**src/rtl/coherence_bus_ctrl_if.sv**
```systemverilog
// Signal bundle between the per-core caches, the coherence bus controller and the single RAM port.
// Per-core signals are packed [core] vectors; the controller takes the slave view.
interface coherence_bus_ctrl_if;
    logic [1:0]       iREN;
    logic [1:0][31:0] iaddr;
    logic [1:0][31:0] iload;
    logic [1:0]       iwait;
    logic [1:0]       dREN;
    logic [1:0]       dWEN;
    logic [1:0][31:0] daddr;
    logic [1:0][31:0] dstore;
    logic [1:0][31:0] dload;
    logic [1:0]       dwait;
    logic [1:0]       cctrans;
    logic [1:0]       ccwrite;
    logic [1:0]       ccwait;
    logic [1:0]       ccinv;
    logic [1:0][31:0] ccsnoopaddr;
    logic             ramREN;
    logic             ramWEN;
    logic [31:0]      ramaddr;
    logic [31:0]      ramstore;
    logic [31:0]      ramload;
    logic [1:0]       ramstate;

    modport slave (
        input  iREN, iaddr, dREN, dWEN, daddr, dstore, cctrans, ccwrite, ramload, ramstate,
        output iload, iwait, dload, dwait, ccwait, ccinv, ccsnoopaddr,
               ramREN, ramWEN, ramaddr, ramstore
    );

    modport master (
        output iREN, iaddr, dREN, dWEN, daddr, dstore, cctrans, ccwrite, ramload, ramstate,
        input  iload, iwait, dload, dwait, ccwait, ccinv, ccsnoopaddr,
               ramREN, ramWEN, ramaddr, ramstore
    );
endinterface

```
**src/rtl/coherence_bus_ctrl.sv**
```systemverilog
// Dual-core shared-memory bus controller: arbitrates icache/dcache traffic onto one RAM port.
// Define COHERENCE_SNOOP_EN to snoop dcache reads in the peer dcache with cache-to-cache transfer.
module coherence_bus_ctrl #(
    parameter int CPUS          = 2,
    parameter int RAM_ERR_RETRY = 1
) (
    input  logic                CLK,
    input  logic                nRST,
    coherence_bus_ctrl_if.slave bus
);

    localparam logic [1:0]  RAM_ACCESS = 2'd2;
    localparam logic [1:0]  RAM_ERROR  = 2'd3;
    localparam logic [31:0] ERR_WORD   = 32'hBAD1BAD1;
    // After reset the highest core counts as last granted, so core 0 wins the first tie.
    localparam logic        LAST_CORE  = 1'(CPUS - 1);

    typedef enum logic [2:0] {
        ST_IDLE   = 3'd0,
        ST_ARB    = 3'd1,
`ifdef COHERENCE_SNOOP_EN
        ST_SNOOP  = 3'd2,
        ST_C2C    = 3'd3,
`endif
        ST_MEMRD  = 3'd4,
        ST_MEMWR  = 3'd5,
        ST_IFETCH = 3'd6
    } state_e;

    state_e state_r;
    state_e state_nxt_s;
    logic   gnt_r;
    logic   gnt_nxt_s;
    logic   peer_s;
    logic   any_req_s;
    logic   err_done_s;
    logic   done_s;
    logic   req_held_s;
    logic   complete_s;
    logic   unused_s;

    // Round-robin pick between the two cores of one request class.
    function automatic logic rr_pick(input logic [1:0] req, input logic last);
        logic pick;
        if (req == 2'b11) begin
            pick = ~last;
        end else if (req[0]) begin
            pick = 1'b0;
        end else begin
            pick = 1'b1;
        end
        return pick;
    endfunction

    assign peer_s     = ~gnt_r;
    assign any_req_s  = |{bus.iREN, bus.dREN, bus.dWEN};
    assign err_done_s = (RAM_ERR_RETRY == 0) && (bus.ramstate == RAM_ERROR);
    assign done_s     = (bus.ramstate == RAM_ACCESS) || err_done_s;
    assign complete_s = req_held_s && done_s;
    assign unused_s   = ^{bus.cctrans, bus.ccwrite};

    // Whether the granted requester still holds the request that owns the current state.
    always_comb begin
        req_held_s = 1'b0;
        case (state_r)
`ifdef COHERENCE_SNOOP_EN
            ST_SNOOP:  req_held_s = bus.dREN[gnt_r];
            ST_C2C:    req_held_s = bus.dREN[gnt_r];
`endif
            ST_MEMRD:  req_held_s = bus.dREN[gnt_r];
            ST_MEMWR:  req_held_s = bus.dWEN[gnt_r];
            ST_IFETCH: req_held_s = bus.iREN[gnt_r];
            default:   req_held_s = 1'b0;
        endcase
    end

    // State and grant register; gnt_r doubles as the last-granted core.
    always_ff @(posedge CLK or negedge nRST) begin
        if (!nRST) begin
            state_r <= ST_IDLE;
            gnt_r   <= LAST_CORE;
        end else begin
            state_r <= state_nxt_s;
            gnt_r   <= gnt_nxt_s;
        end
    end

    // Next-state and arbitration: writes before reads before fetches.
    always_comb begin
        state_nxt_s = state_r;
        gnt_nxt_s   = gnt_r;
        case (state_r)
            ST_IDLE: begin
                if (any_req_s) begin
                    state_nxt_s = ST_ARB;
                end else begin
                    state_nxt_s = ST_IDLE;
                end
            end
            ST_ARB: begin
                if (|bus.dWEN) begin
                    gnt_nxt_s   = rr_pick(bus.dWEN, gnt_r);
                    state_nxt_s = ST_MEMWR;
                end else if (|bus.dREN) begin
                    gnt_nxt_s   = rr_pick(bus.dREN, gnt_r);
`ifdef COHERENCE_SNOOP_EN
                    state_nxt_s = ST_SNOOP;
`else
                    state_nxt_s = ST_MEMRD;
`endif
                end else if (|bus.iREN) begin
                    gnt_nxt_s   = rr_pick(bus.iREN, gnt_r);
                    state_nxt_s = ST_IFETCH;
                end else begin
                    state_nxt_s = ST_IDLE;
                end
            end
`ifdef COHERENCE_SNOOP_EN
            ST_SNOOP: begin
                if (!req_held_s) begin
                    state_nxt_s = ST_IDLE;
                end else if (bus.ccwrite[peer_s]) begin
                    state_nxt_s = ST_C2C;
                end else begin
                    state_nxt_s = ST_MEMRD;
                end
            end
            ST_C2C: begin
                if (!req_held_s || done_s) begin
                    state_nxt_s = ST_IDLE;
                end else begin
                    state_nxt_s = state_r;
                end
            end
`endif
            ST_MEMRD, ST_MEMWR, ST_IFETCH: begin
                if (!req_held_s || done_s) begin
                    state_nxt_s = ST_IDLE;
                end else begin
                    state_nxt_s = state_r;
                end
            end
            default: begin
                state_nxt_s = ST_IDLE;
            end
        endcase
    end

    // Output decode from state and grant; read data passes straight through during the access.
    always_comb begin
        bus.iload       = '0;
        bus.iwait       = 2'b11;
        bus.dload       = '0;
        bus.dwait       = 2'b11;
        bus.ccwait      = 2'b00;
        bus.ccinv       = 2'b00;
        bus.ccsnoopaddr = '0;
        bus.ramREN      = 1'b0;
        bus.ramWEN      = 1'b0;
        bus.ramaddr     = 32'h0000_0000;
        bus.ramstore    = 32'h0000_0000;
        case (state_r)
`ifdef COHERENCE_SNOOP_EN
            ST_SNOOP: begin
                bus.ccwait[peer_s]      = 1'b1;
                bus.ccsnoopaddr[peer_s] = bus.daddr[gnt_r];
                bus.ccinv[peer_s]       = bus.ccwrite[gnt_r];
            end
            ST_C2C: begin
                bus.ccwait[peer_s]      = 1'b1;
                bus.ccsnoopaddr[peer_s] = bus.daddr[gnt_r];
                bus.ccinv[peer_s]       = bus.ccwrite[gnt_r];
                // Peer data goes to the requester and is written back to RAM in the same access.
                bus.ramWEN              = 1'b1;
                bus.ramaddr             = bus.daddr[gnt_r];
                bus.ramstore            = bus.dstore[peer_s];
                bus.dload[gnt_r]        = err_done_s ? ERR_WORD : bus.dstore[peer_s];
                bus.dwait[gnt_r]        = ~complete_s;
            end
`endif
            ST_MEMRD: begin
                bus.ramREN       = 1'b1;
                bus.ramaddr      = bus.daddr[gnt_r];
                bus.dload[gnt_r] = err_done_s ? ERR_WORD : bus.ramload;
                bus.dwait[gnt_r] = ~complete_s;
            end
            ST_MEMWR: begin
                bus.ramWEN       = 1'b1;
                bus.ramaddr      = bus.daddr[gnt_r];
                bus.ramstore     = bus.dstore[gnt_r];
                bus.dwait[gnt_r] = ~complete_s;
            end
            ST_IFETCH: begin
                bus.ramREN       = 1'b1;
                bus.ramaddr      = bus.iaddr[gnt_r];
                bus.iload[gnt_r] = err_done_s ? ERR_WORD : bus.ramload;
                bus.iwait[gnt_r] = ~complete_s;
            end
            default: begin
            end
        endcase
    end

endmodule

```
**src/flat_wrapper.sv**
```systemverilog
// flat-port wrapper written by rule: the top's interface ports become plain ports
module coherence_bus_ctrl_flat 
#(
    parameter int CPUS          = 2,
    parameter int RAM_ERR_RETRY = 1
)
  (CLK, nRST, bus_iREN, bus_iaddr, bus_dREN, bus_dWEN, bus_daddr, bus_dstore, bus_cctrans, bus_ccwrite, bus_ramload, bus_ramstate, bus_iload, bus_iwait, bus_dload, bus_dwait, bus_ccwait, bus_ccinv, bus_ccsnoopaddr, bus_ramREN, bus_ramWEN, bus_ramaddr, bus_ramstore);
  coherence_bus_ctrl_if bus_i ();
  input  logic CLK;
  input  logic nRST;
  input wire logic [$bits(bus_i.iREN)-1:0] bus_iREN;
  input wire logic [$bits(bus_i.iaddr)-1:0] bus_iaddr;
  input wire logic [$bits(bus_i.dREN)-1:0] bus_dREN;
  input wire logic [$bits(bus_i.dWEN)-1:0] bus_dWEN;
  input wire logic [$bits(bus_i.daddr)-1:0] bus_daddr;
  input wire logic [$bits(bus_i.dstore)-1:0] bus_dstore;
  input wire logic [$bits(bus_i.cctrans)-1:0] bus_cctrans;
  input wire logic [$bits(bus_i.ccwrite)-1:0] bus_ccwrite;
  input wire logic [$bits(bus_i.ramload)-1:0] bus_ramload;
  input wire logic [$bits(bus_i.ramstate)-1:0] bus_ramstate;
  output wire logic [$bits(bus_i.iload)-1:0] bus_iload;
  output wire logic [$bits(bus_i.iwait)-1:0] bus_iwait;
  output wire logic [$bits(bus_i.dload)-1:0] bus_dload;
  output wire logic [$bits(bus_i.dwait)-1:0] bus_dwait;
  output wire logic [$bits(bus_i.ccwait)-1:0] bus_ccwait;
  output wire logic [$bits(bus_i.ccinv)-1:0] bus_ccinv;
  output wire logic [$bits(bus_i.ccsnoopaddr)-1:0] bus_ccsnoopaddr;
  output wire logic [$bits(bus_i.ramREN)-1:0] bus_ramREN;
  output wire logic [$bits(bus_i.ramWEN)-1:0] bus_ramWEN;
  output wire logic [$bits(bus_i.ramaddr)-1:0] bus_ramaddr;
  output wire logic [$bits(bus_i.ramstore)-1:0] bus_ramstore;
  assign bus_i.iREN = bus_iREN;
  assign bus_i.iaddr = bus_iaddr;
  assign bus_i.dREN = bus_dREN;
  assign bus_i.dWEN = bus_dWEN;
  assign bus_i.daddr = bus_daddr;
  assign bus_i.dstore = bus_dstore;
  assign bus_i.cctrans = bus_cctrans;
  assign bus_i.ccwrite = bus_ccwrite;
  assign bus_i.ramload = bus_ramload;
  assign bus_i.ramstate = bus_ramstate;
  assign bus_iload = bus_i.iload;
  assign bus_iwait = bus_i.iwait;
  assign bus_dload = bus_i.dload;
  assign bus_dwait = bus_i.dwait;
  assign bus_ccwait = bus_i.ccwait;
  assign bus_ccinv = bus_i.ccinv;
  assign bus_ccsnoopaddr = bus_i.ccsnoopaddr;
  assign bus_ramREN = bus_i.ramREN;
  assign bus_ramWEN = bus_i.ramWEN;
  assign bus_ramaddr = bus_i.ramaddr;
  assign bus_ramstore = bus_i.ramstore;
  coherence_bus_ctrl #(.CPUS(CPUS), .RAM_ERR_RETRY(RAM_ERR_RETRY)) u_core (.CLK(CLK), .nRST(nRST), .bus(bus_i));
endmodule
```
**config.mk**
```make
export PLATFORM = asap7
export DESIGN_NAME = coherence_bus_ctrl_flat
export DESIGN_NICKNAME = d
export VERILOG_FILES = /design/src/rtl/coherence_bus_ctrl_if.sv /design/src/rtl/coherence_bus_ctrl.sv /design/src/flat_wrapper.sv
export SDC_FILE = /design/constraint.sdc
export NUM_CORES = 1
export LEC_CHECK = 0
export BUFFER_PORTS_ARGS = -buffer_cell BUFx2_ASAP7_75t_R
export CORE_AREA = 1 1 16.3 16.5
export CORNER = BC
export DETAILED_ROUTE_END_ITERATION = 8
export DIE_AREA = 0 0 17.3 17.5
export MAX_ROUTING_LAYER = M5
export PLACE_DENSITY = 0.6
export SYNTH_ARGS = -nofsm -noshare
export SYNTH_HDL_FRONTEND = slang
export SYNTH_SLANG_ARGS = --single-unit
```
**constraint.sdc**
```tcl
# times in ps, capacitances in fF
create_clock -name CLK -period 235 [get_ports CLK]
set_clock_uncertainty 20 [all_clocks]
set_input_delay 11.75 -clock CLK [delete_from_list [all_inputs] [get_ports CLK]]
set_output_delay 11.75 -clock CLK [all_outputs]
set_load 5 [all_outputs]
```
==> summary.log, run 1 <==
qor: status.outcome finished with violations
qor: status.failed_checks hold timing, setup timing
qor: placement.post-dp-hpwl 1.87 mm
qor: detailed_routing.finalWirelength 2.43 mm
qor: pwr.totalPowerFinal 2.47 mW
qor: detailed_routing.detail_route.drc_violations 0
qor: min_path.min_delay_worst_type primary input to asynchronous set/reset pin
qor: detailed_routing.routed_wire_length_per_instance 2.20 um
qor: detailed_routing.num_vias 6943
qor: timing.transition_time_at_the_pin_with_the_least_slew_margin 150 ps
qor: synthesis.post-synth-top-area-fraction 23.6%
qor: clocking.cts_sinks 4
qor: cells_and_area.final_core_utilization 38.2%
qor: detailed_routing.firstDrtPassIters 4
qor: cells_and_area.design_area 89.5 um^2
qor: timing.post-route-worst-setup-slack -29.0 ps
qor: cells_and_area.antennaDiodeCount 0
qor: die.initial_core_utilization 21.3%
qor: detailed_routing.initial_drc_count 133
qor: synthesis.postSynthAreaPerCell 0.0883 um^2
qor: timing.slew_violations 0
qor: timing.max_slew_margin 53.2%
qor: setup_path.critical_path.n_buffers_inverters 4
qor: timing.fin_tns_setup -1381 ps
qor: cells_and_area.layout.cells.non_filler 1103
qor: die.row_count 57
qor: cells_and_area.post_route_cells_drive_above_1_share 63.6%
qor: setup_path.worst-r2r-cell-count 9
qor: setup_path.critical_path.top_delay_family buffers and inverters
qor: timing.max_freq 3790 MHz
qor: clocking.cts_tree done
qor: setup_path.critical_path_required 203 ps
qor: cells_and_area.synthToLayoutAreaGrowth 79.1%
qor: flow_run.cap_violations 0
qor: clocking.clock-root-buffer BUFx4_ASAP7_75t_R
qor: die.die_width 17.3 um
qor: timing.min_period 264 ps
qor: synthesis.synth_sequential_area_ratio 3.03%
qor: placement.buffer_ports.inserted 431
qor: global_routing.global_route_wire_length_before_repair 3.41 mm
qor: synthesis.synth.ff_latch_count 4
qor: detailed_routing.antenna_left 0
qor: setup_path.endpoint_kind primary output
qor: global_routing.overall_fraction_of_global_route_tracks_in_use 11.3%
qor: detailed_routing.avgViaCountPerCell 6.29
qor: setup_path.r2r_setup_slack 22 ps
qor: die.i_o_pin_total 504
qor: setup_path.critical_path.slowest_cell DFFASRHQNx1_ASAP7_75t_R
qor: die.die_y 17.5 um
qor: placement.gp_routability_congestion 0.638
qor: setup_path.timing.rr.start u_core.gnt_r
qor: synthesis.syn-instance-count 566
qor: global_routing.via_count_of_the_first_global_routing_pass 6492
qor: synthesis.yosysWarningCount 1
qor: global_routing.grt_start_max_net_pins 84
qor: synthesis.yosys.area.top_type AND2x2_ASAP7_75t_R
qor: setup_path.cp_cell_sequence BUFx6f > INVx5 > BUFx24 > AND3x1 > BUFx3
qor: placement.placedInstanceArea 80.9 um^2
qor: setup_path.worst-endpoint-arrival 232 ps
qor: die.coreArea 234 um^2
qor: clocking.cts-htree-levels 1
qor: timing.hold_violations 3
qor: pwr.vdd_drop_max 6.10 mV
qor: setup_path.critical_path_maximum_fanout 83
qor: die.die_footprint 303 um^2
qor: synthesis.synthDistinctLibCells 23
qor: placement.placedCellCount 1066
qor: pwr.power.density_cell_area 27600 nW/um^2
qor: timing.setup_repair_after_global_routing_missed_its_margin yes
qor: pwr.p_leak 65.3 nW
qor: global_routing.grt.overflow.total 0
qor: clocking.worst_skew_pair_latency 33 ps
qor: clocking.cts_inserted_buffers 3
qor: setup_path.criticalPathCategory flip-flop to primary output
qor: setup_path.rr_endpoint u_core.gnt_r
qor: cells_and_area.final_net_count 1229
qor: timing.setup_viol 120
qor: clocking.ctsLongestPathBuffers 2
qor: timing.hold_slack -0.0859 ps
qor: placement.dpl_worst_slack 7.60 ps
qor: clocking.clk_transition_reported_paths 7 ps
qor: synthesis.netlist_top_cells_area AND2x2_ASAP7_75t_R 24%, AND3x1_ASAP7_75t_R 23%, BUFx2_ASAP7_75t_R 19%
qor: synthesis.syn_area 50.0 um^2
qor: setup_path.critical-path-max-stage-delay 44 ps
qor: setup_path.worst_setup_path_start_kind flip-flop
qor: timing.finalCritPeriodShare 112%
-- cell usage after synthesis --
| cell | count |
|---|---|
| AND2x2_ASAP7_75t_R | 135 |
| AND3x1_ASAP7_75t_R | 129 |
| BUFx2_ASAP7_75t_R | 129 |
| AO21x1_ASAP7_75t_R | 100 |
| AO32x1_ASAP7_75t_R | 35 |
| INVx1_ASAP7_75t_R | 8 |
| DFFASRHQNx1_ASAP7_75t_R | 4 |
| NAND2x1_ASAP7_75t_R | 4 |
| OR3x1_ASAP7_75t_R | 4 |
| AND3x4_ASAP7_75t_R | 2 |
| INVx2_ASAP7_75t_R | 2 |
| OA21x2_ASAP7_75t_R | 2 |
| OR5x1_ASAP7_75t_R | 2 |
| AO221x1_ASAP7_75t_R | 1 |
| AO222x2_ASAP7_75t_R | 1 |
| AOI21x1_ASAP7_75t_R | 1 |
| AOI221x1_ASAP7_75t_R | 1 |
| BUFx3_ASAP7_75t_R | 1 |
| BUFx4f_ASAP7_75t_R | 1 |
| INVx3_ASAP7_75t_R | 1 |
| OR4x1_ASAP7_75t_R | 1 |
| TIEHIx1_ASAP7_75t_R | 1 |
| TIELOx1_ASAP7_75t_R | 1 |
-- worst reg2reg max path: stages (launching register included) --
cell and delay (ps):
DFFASRHQNx1_ASAP7_75t_R 44, BUFx6f_ASAP7_75t_R 19, BUFx6f_ASAP7_75t_R 17, BUFx3_ASAP7_75t_R 16, BUFx4f_ASAP7_75t_R 15, AO221x1_ASAP7_75t_R 19
AOI221x1_ASAP7_75t_R 11, BUFx2_ASAP7_75t_R 17, AOI21x1_ASAP7_75t_R 8, BUFx2_ASAP7_75t_R 14
-- routing by layer --
metal	vias to the layer above	GRT usage [%]	wire length, um	share of wire, %
M3	697	14.5	976	40
M7	-	-	0	0
M6	0	-	0	0
M2	3319	19.5	889	37
M5	0	4.53	231	9.5
M1	2689	-	-	-
M4	238	4.49	330	14
-- kinds of logic (layout without fill, tap and decap cells) --
group | count (synthesis) | after routing | share of synthesized area (%)
AND/OR/NAND/NOR | 277 | 277 | 49.1
buffers and inverters | 142 | 495 | 20.3
AO/OA/AOI/OAI | 141 | 141 | 27.4
flip-flops | 4 | 4 | 3.03
other | 2 | 72 | 0.175
-- worst max path at each step --
stage                  from       endpoint  slack (ps)  cells past startpoint
2_1_floorplan  u_core.gnt_r   bus_iwait[0]          30                      6
3_3_place_gp   u_core.gnt_r   bus_iwait[0]           8                      7
3_5_place_dp   u_core.gnt_r   bus_iwait[0]           8                      7
4_1_cts        u_core.gnt_r   bus_iwait[0]         -16                      7
5_1_grt        u_core.gnt_r  bus_iload[48]         -27                      5
6_report       u_core.gnt_r  bus_iload[48]         -29                      5
-- layout make-up --
| type | instances | area (um^2) |
|---|---|---|
| Clock buffer | 3 | 0.306 |
| Timing Repair Buffer | 481 | 40.6 |
| Sequential cell | 4 | 1.52 |
| Inverter | 11 | 0.583 |
| Multi-Input combinational cell | 418 | 40.0 |
| Fill cell | 1275 | 145 |
| Tie cell | 72 | 3.15 |
| Tap cell | 114 | 3.32 |
-- power by group --
part	total [mW]	internal (mW)	switching, mW
clock	0.0403	0.0302	0.0102
sequential	0.0522	0.0394	0.0128
combinational	2.38	1.15	1.23
-- state kept, by name, indices dropped and copies added (netlist names) --
| register | count |
|---|---|
| u_core.state_r | 3 |
| u_core.gnt_r | 1 |
-- what timing repair did --
action / 4_1_cts / 5_1_grt
pin swaps: 36 / 84
gates cloned: 6 / 4
setup endpoints to repair: 131 / 190
hold buffers: 13 / 0
hold endpoints to repair: 8 / 0
setup buffers: 7 / 4
gates resized for setup: 84 / 104
-- cell usage in the layout (no fill, tap or decap), types with 6 or more instances in the layout --
cell type and instances:
BUFx3_ASAP7_75t_R 143, AND2x4_ASAP7_75t_R 27, BUFx2_ASAP7_75t_R 316, AND2x2_ASAP7_75t_R 108
AO32x1_ASAP7_75t_R 35, INVx1_ASAP7_75t_R 8, AO21x1_ASAP7_75t_R 100, TIELOx1_ASAP7_75t_R 68
BUFx6f_ASAP7_75t_R 6, AND3x1_ASAP7_75t_R 128
No activity file was read; power rests on OpenSTA's default activity.
==> run 2: changes to the inputs <==
--- a/config.mk
+++ b/config.mk
@@ -15,3 +15,4 @@
 export SYNTH_ARGS = -nofsm -noshare
 export SYNTH_HDL_FRONTEND = slang
 export SYNTH_SLANG_ARGS = --single-unit
+export TNS_END_PERCENT = 30
==> constraint.sdc (replaced) <==
# times in ps, capacitances in fF
create_clock -name CLK -period 235 [get_ports CLK]
set_clock_uncertainty 20 [all_clocks]
set_input_delay 35.25 -clock CLK [delete_from_list [all_inputs] [get_ports CLK]]
set_output_delay 35.25 -clock CLK [all_outputs]
set_load 5 [all_outputs]
==> run 2 against run 1 <==
Fmax decreased by 3.8%. Cell count up 3.5%. Sequential power decreased by 0.8%. Combinational power grew 24%. Clock power about the same. Sequential cell count did not move. Non-clock buffer count rose by 39. The flow finishes with violations (setup timing). Utilization grew 4.2 points. Highest routed layer unchanged. Die area unchanged.
==> summary.log, run 2 (synthesis results as in run 1) <==
qor: cells_and_area.final_common_cell BUFx2_ASAP7_75t_R
qor: detailed_routing.routedLengthm2 967 um
qor: cells_and_area.synthToLayoutAreaGrowth 98.9%
qor: status.failed_checks setup timing
qor: die.i_o_pin_total 504
qor: cells_and_area.most_frequent_cells_in_the_layout 258 x BUFx2_ASAP7_75t_R, 175 x BUFx3_ASAP7_75t_R, 132 x AND2x2_ASAP7_75t_R
qor: global_routing.global_route_wire_length_before_repair 3.55 mm
qor: die.row_count 57
qor: global_routing.overall_fraction_of_global_route_tracks_in_use 11.7%
qor: flow_run.cap_violations 0
qor: min_path.min_delay_worst_type primary input to asynchronous set/reset pin
qor: cells_and_area.layout_top_registers u_core.state_r x3, u_core.gnt_r x1
qor: clocking.clock-root-buffer BUFx4_ASAP7_75t_R
qor: timing.slew_violations 0
qor: setup_path.critical_path.slowest_cell DFFASRHQNx1_ASAP7_75t_R
qor: detailed_routing.initial_drc_count 149
qor: cells_and_area.post_route_cells_drive_above_1_share 65.0%
qor: die.die_y 17.5 um
qor: timing.setup_repair_after_global_routing_missed_its_margin yes
qor: timing.max_slew_margin 84.0%
qor: setup_path.worst-endpoint-arrival 219 ps
qor: setup_path.critical_path_required 180 ps
qor: setup_path.criticalPathCategory flip-flop to primary output
qor: die.coreArea 234 um^2
qor: placement.buffer_ports.inserted 431
qor: timing.setup_viol 196
qor: cells_and_area.multi_input_area 38.6 um^2
qor: cells_and_area.final_net_count 1268
qor: timing.max_freq 3640 MHz
qor: timing.hold_violations 0
qor: pwr.totalPowerFinal 3.03 mW
qor: setup_path.critical_path_maximum_fanout 10
qor: global_routing.grt_start_max_net_pins 49
qor: pwr.power.density_cell_area 30500 nW/um^2
qor: cells_and_area.nFillCells 1222
qor: status.outcome finished with violations
qor: cells_and_area.registers.top_by_ff_count u_core.state_r
qor: clocking.worst_skew_pair_latency 33 ps
qor: setup_path.endpoint_kind primary output
qor: clocking.cts-htree-levels 1
qor: placement.gp_routability_congestion 0.641
qor: global_routing.via_count_of_the_first_global_routing_pass 6762
qor: cells_and_area.design_area 99.4 um^2
qor: clocking.cts_inserted_buffers 3
qor: detailed_routing.detail_route.drc_violations 0
qor: placement.post-dp-hpwl 1.95 mm
qor: die.initial_core_utilization 21.3%
qor: global_routing.grt.overflow.total 0
qor: detailed_routing.num_vias 7333
qor: placement.placedCellCount 1086
qor: clocking.ctsLongestPathBuffers 2
qor: cells_and_area.seq_area 1.52 um^2
qor: pwr.vdd_drop_max 7.61 mV
qor: detailed_routing.routed_wire_length_per_instance 2.36 um
qor: timing.hold_slack 0.332 ps
qor: timing.finalCritPeriodShare 117%
qor: clocking.cts_tree done
qor: setup_path.critical-path-max-stage-delay 48 ps
qor: setup_path.worst_setup_path_start_kind flip-flop
qor: detailed_routing.wl_m4 364 um
qor: die.die_width 17.3 um
qor: timing.min_period 275 ps
qor: timing.post-route-worst-setup-slack -39.5 ps
qor: detailed_routing.routed-wl-m3 1.12 mm
qor: pwr.p_leak 77.4 nW
qor: clocking.clk_transition_reported_paths 7 ps
qor: clocking.cts_sinks 4
qor: detailed_routing.avgViaCountPerCell 6.42
qor: timing.fin_tns_setup -4283 ps
qor: setup_path.cp_cell_sequence BUFx3 > BUFx6f > BUFx3 > AND2x2 > AO21x1 > AO32x1 > BUFx2
qor: cells_and_area.largest_register_ffs 3
qor: die.die_footprint 303 um^2
qor: detailed_routing.firstDrtPassIters 4
qor: detailed_routing.antenna_left 0
qor: placement.dpl_worst_slack -15.3 ps
qor: setup_path.cpMostUsedCell BUFx3_ASAP7_75t_R
qor: cells_and_area.antennaDiodeCount 0
qor: placement.placedInstanceArea 82.2 um^2
qor: cells_and_area.layout.cells.non_filler 1142
qor: timing.transition_time_at_the_pin_with_the_least_slew_margin 51.3 ps
qor: detailed_routing.finalWirelength 2.69 mm
qor: cells_and_area.final_core_utilization 42.4%
==> run 2: cell types whose count changed in the layout (fill, tap and decap cells not counted), moves of 2 or more <==
| cell | before | now |
|---|---|---|
| BUFx2_ASAP7_75t_R | 316 | 258 |
| BUFx12f_ASAP7_75t_R | 3 | 40 |
| BUFx3_ASAP7_75t_R | 143 | 175 |
| BUFx6f_ASAP7_75t_R | 6 | 38 |
| AND2x2_ASAP7_75t_R | 108 | 132 |
| AND2x4_ASAP7_75t_R | 27 | 3 |
| BUFx16f_ASAP7_75t_R | 4 | 2 |
| BUFx24_ASAP7_75t_R | 3 | 1 |
| BUFx4f_ASAP7_75t_R | 4 | 6 |
==> run 2: cell type report <==
class                   instances  area share [%]
tie cells                      72            3.17
repair buffers                520            52.3
inverters                      11           0.572
well taps                     114            3.35
clock buffers                   3           0.308
multi-input cells             418            38.8
flip-flops and latches          4            1.53
==> run 2: path summary, 6_finish.rpt <==
path                              startpoint                 to  slack (ps)  cells past startpoint
min                                     nRST  u_core.state_r[0]         0.3                      3
max in group asynchronous               nRST       u_core.gnt_r         177                      3
max reg2reg                     u_core.gnt_r  u_core.state_r[1]          40                      6
min in group CLK                 bus_dWEN[1]       u_core.gnt_r           3                      3
min reg2reg                u_core.state_r[1]  u_core.state_r[1]          35                      2
max                             u_core.gnt_r    bus_ramaddr[22]         -40                      7
==> run 2: per-layer routing <==
layer	share of wire, %	global-route usage (%)
M3	42	16.0
M4	14	4.41
M7	0	-
M2	36	19.6
M5	8.9	4.46
M6	0	-
==> run 2: report_power, final <==
group	internal (mW)	switching, mW	total [mW]	leakage, nW
Clock	0.0302	0.0101	0.0403	0.228
Combinational	1.57	1.37	2.94	76.8
Sequential	0.0394	0.0124	0.0518	0.459
Total	1.64	1.39	3.03	77.4
==> run 2: timing repair <==
action,in CTS,in global routing
hold buffers,2,0
setup buffers,4,13
resized for setup,124,240
pin swaps,4,34
hold endpoints to repair,4,0
gates cloned,11,26
setup endpoints to repair,197,197
==> run 2: worst max-delay path: cells and delay by family, from the launching register on <==
| family | cells | cell delay (ps) |
|---|---|---|
| buffers and inverters | 4 | 79 |
| DFF | 1 | 48 |
| AOI/OAI and AO/OA | 2 | 36 |
| and+or+nand+nor | 1 | 17 |
==> run 3: changes to the inputs <==
--- a/config.mk
+++ b/config.mk
@@ -5,13 +5,14 @@
 export SDC_FILE = /design/constraint.sdc
 export NUM_CORES = 1
 export LEC_CHECK = 0
+export ABC_AREA = 1
 export BUFFER_PORTS_ARGS = -buffer_cell BUFx2_ASAP7_75t_R
-export CORE_AREA = 1 1 16.3 16.5
+export CORE_AREA = 1 1 16.1 16.3
 export CORNER = BC
 export DETAILED_ROUTE_END_ITERATION = 8
-export DIE_AREA = 0 0 17.3 17.5
+export DIE_AREA = 0 0 17.1 17.3
 export MAX_ROUTING_LAYER = M5
-export PLACE_DENSITY = 0.6
+export PLACE_DENSITY = 0.62
 export SYNTH_ARGS = -nofsm -noshare
 export SYNTH_HDL_FRONTEND = slang
 export SYNTH_SLANG_ARGS = --single-unit
==> run 3 against run 2 <==
The run still ends with setup timing unresolved. Die area is 2.3% lower. First-iteration DRC count is 23% lower. Clock-buffer cell count stayed put. Sequential power is 4.1% lower. Clock power is 1% higher. Largest power group unchanged.
==> summary.log, run 3 <==
qor: cells_and_area.layout.cells.non_filler 1136
qor: die.die_footprint 296 um^2
qor: pwr.power.density_cell_area 27800 nW/um^2
qor: timing.setup_repair_after_global_routing_missed_its_margin yes
qor: clocking.clk_transition_reported_paths 8 ps
qor: synthesis.yosys.area.top_type AND2x2_ASAP7_75t_R
qor: detailed_routing.routed_wire_length_per_instance 2.17 um
qor: pwr.sw_frac_of_total 51.2%
qor: die.row_count 56
qor: timing.transition_time_at_the_pin_with_the_least_slew_margin 75.9 ps
qor: pwr.switchingPower 1.33 mW
qor: cells_and_area.synthToLayoutAreaGrowth 75.6%
qor: global_routing.overall_fraction_of_global_route_tracks_in_use 11.7%
qor: timing.slew_violations 0
qor: placement.placedCellCount 1102
qor: synthesis.postSynthAreaPerCell 0.0910 um^2
qor: clocking.cts_sinks 4
qor: synthesis.syn-instance-count 584
qor: detailed_routing.finalWirelength 2.47 mm
qor: setup_path.critical_path_required 180 ps
qor: synthesis.synthDistinctLibCells 27
qor: cells_and_area.final_net_count 1264
qor: pwr.share_comb_of_total_power 96.5%
qor: clocking.clock-root-buffer BUFx4_ASAP7_75t_R
qor: die.i_o_pin_total 504
qor: detailed_routing.initial_drc_count 114
qor: synthesis.netlist_top_cells_area AND2x2_ASAP7_75t_R 21%, AND3x1_ASAP7_75t_R 21%, AO21x1_ASAP7_75t_R 16%
qor: pwr.vdd_drop_max 6.70 mV
qor: synthesis.syn_area 53.1 um^2
qor: synthesis.yosysWarningCount 1
qor: die.die_width 17.1 um
qor: pwr.p_leak 69.7 nW
qor: synthesis.netlist_top_cells_count 128 x AND2x2_ASAP7_75t_R, 128 x AND3x1_ASAP7_75t_R, 109 x BUFx2_ASAP7_75t_R
qor: cells_and_area.registers.top_by_ff_count u_core.state_r
qor: placement.dpl_worst_slack 0.146 ps
qor: timing.finalCritPeriodShare 112%
qor: timing.hold_violations 0
qor: pwr.p_seq_share 1.9%
qor: global_routing.via_count_of_the_first_global_routing_pass 6641
qor: detailed_routing.num_vias 7123
qor: die.coreArea 228 um^2
qor: timing.max_freq 3820 MHz
qor: setup_path.endpoint_kind primary output
qor: timing.max_slew_margin 76.3%
qor: setup_path.critical_path.slowest_cell DFFASRHQNx1_ASAP7_75t_R
qor: min_path.min_delay_worst_type primary input to flip-flop
qor: timing.min_period 262 ps
qor: detailed_routing.antenna_left 0
qor: synthesis.dominantRegCellSynth DFFASRHQNx1_ASAP7_75t_R
qor: placement.post-dp-hpwl 2.00 mm
qor: global_routing.grt.overflow.total 0
qor: setup_path.critical_path.top_delay_family buffers and inverters
qor: clocking.ctsLongestPathBuffers 2
qor: flow_run.cap_violations 0
qor: cells_and_area.final_common_cell BUFx2_ASAP7_75t_R
qor: setup_path.critical_path_maximum_fanout 34
qor: placement.gp_routability_congestion 0.655
qor: timing.post-route-worst-setup-slack -27.1 ps
qor: setup_path.cp_cell_sequence BUFx6f > INVx4 > BUFx10 > BUFx6f > AND3x1 > BUFx2
qor: pwr.cell_internal_pwr 1.27 mW
qor: status.outcome finished with violations
qor: setup_path.worst_setup_path_start_kind flip-flop
qor: detailed_routing.detail_route.drc_violations 0
qor: cells_and_area.largest_register_ffs 3
qor: setup_path.worst-endpoint-arrival 207 ps
qor: placement.buffer_ports.inserted 431
qor: cells_and_area.layout_top_registers u_core.state_r x3, u_core.gnt_r x1
qor: synthesis.asyncSetResetFlopFracSynth 100%
qor: cells_and_area.post_route_cells_drive_above_1_share 63.3%
qor: detailed_routing.firstDrtPassIters 4
qor: cells_and_area.most_frequent_cells_in_the_layout 281 x BUFx2_ASAP7_75t_R, 174 x BUFx3_ASAP7_75t_R, 128 x AND3x1_ASAP7_75t_R
qor: setup_path.cpMostUsedCell BUFx6f_ASAP7_75t_R
qor: timing.fin_tns_setup -3145 ps
qor: pwr.clock_power_share 1.6%
qor: global_routing.grt_start_max_net_pins 49
qor: clocking.cts_inserted_buffers 3
qor: synthesis.synth.ff_latch_count 4
qor: synthesis.post-synth-top-area-fraction 21.1%
qor: setup_path.criticalPathCategory flip-flop to primary output
qor: detailed_routing.avgViaCountPerCell 6.27
qor: timing.setup_viol 197
qor: cells_and_area.antennaDiodeCount 0
qor: die.initial_core_utilization 23.3%
qor: synthesis.synth_sequential_area_ratio 2.85%
qor: setup_path.critical-path-max-stage-delay 41 ps
qor: clocking.cts_tree done
qor: clocking.worst_skew_pair_latency 33 ps
qor: status.failed_checks setup timing
qor: global_routing.global_route_wire_length_before_repair 3.52 mm
qor: die.die_y 17.3 um
qor: clocking.cts-htree-levels 1
qor: setup_path.critical_path.n_buffers_inverters 5
==> run 3: cell types whose count changed after synthesis, moves of 4 or more <==
cell	change
AND2x2_ASAP7_75t_R	-7
NAND2x1_ASAP7_75t_R	+9
OAI21x1_ASAP7_75t_R	+7
BUFx6f_ASAP7_75t_R	+4
OR3x1_ASAP7_75t_R	-4
NAND3x1_ASAP7_75t_R	+5
NAND2x2_ASAP7_75t_R	+4
BUFx2_ASAP7_75t_R	-20
BUFx3_ASAP7_75t_R	+14
NOR2x1_ASAP7_75t_R	+8
==> run 3: power by group through the flow <==
stage | sequential [mW] | clock (mW) | combinational [mW]
final | 0.0497 | 0.0408 | 2.51
after global routing | 0.0506 | 0.0421 | 2.59
after CTS | 0.0497 | 0.0410 | 2.40
after detailed placement | 0.0571 | 0 | 2.19
after global placement | 0.0570 | 0 | 2.19
after floorplan | 0.0525 | 0 | 1.76
==> run 3: cell type report <==
type,count,area [um^2]
clock buffers,3,0.306
multi-input cells,434,40.6
repair buffers,500,43.8
tie cells,72,3.15
flip-flops and latches,4,1.52
inverters,11,0.598
fillers,1225,135
well taps,112,3.27
==> run 3: cell families after synthesis <==
family          count (synthesis)  synth area share [%]
simple gates                  291                  50.0
buf+inv                       144                  21.0
compound gates                143                  26.0
other cells                     2                 0.165
flops                           4                  2.85
==> run 3: per-stage QoR <==
| step | total power [mW] | hold slack (ps) | instance area, um^2 | utilization (%) |
|---|---|---|---|---|
| finish | 2.60 | 7.26 | 93.3 | 40.9 |
| floorplan | 1.82 | -10.5 | 56.2 | - |
| detailed placement | 2.25 | 15.1 | 84.8 | 37.2 |
| global route | 2.69 | 7.88 | 93.3 | 40.9 |
| CTS | 2.49 | 7.24 | 90.0 | 39.5 |
| global placement | 2.25 | 15.1 | 84.8 | 37.2 |
==> run 3: worst reg2reg max path: stages, from the launching register on <==
cell,delay [ps]
DFFASRHQNx1_ASAP7_75t_R,41
BUFx6f_ASAP7_75t_R,20
BUFx12f_ASAP7_75t_R,16
NAND2x2_ASAP7_75t_R,11
OAI21x1_ASAP7_75t_R,12
NAND2x2_ASAP7_75t_R,13
BUFx3_ASAP7_75t_R,14
BUFx3_ASAP7_75t_R,13
INVx1_ASAP7_75t_R,7
OAI21x1_ASAP7_75t_R,16
NOR2x1_ASAP7_75t_R,12
NOR2x1_ASAP7_75t_R,8
==> run 3: worst paths after layout <==
kind | start | to | slack (ps) | depth (start not counted)
setup / recovery | u_core.gnt_r | bus_iload[41] | -27 | 6
hold / removal | bus_dWEN[0] | u_core.gnt_r | 7 | 3
setup reg to reg | u_core.gnt_r | u_core.state_r[0] | 20 | 11
hold reg to reg | u_core.state_r[0] | u_core.state_r[0] | 53 | 4
max in group asynchronous | nRST | u_core.gnt_r | 166 | 4
min in group asynchronous | nRST | u_core.state_r[0] | 11 | 4
==> run 3: timing repair <==
item / 4_1_cts / 5_1_grt
pin swaps: 8 / 6
gates resized for setup: 147 / 68
setup endpoints to repair: 195 / 197
endpoints found under the hold margin: 4 / 0
setup buffers: 10 / 4
cloned: 3 / 11
hold buffers: 3 / 0
==> run 3: per-layer routing <==
layer | wire length, um | vias up | GRT usage (%)
M7 | 0 | - | -
M6 | 0 | 0 | -
M5 | 165 | 0 | 3.34
M4 | 337 | 199 | 4.88
M3 | 1060 | 715 | 16.3
M2 | 902 | 3452 | 19.9
M1 | - | 2757 | -
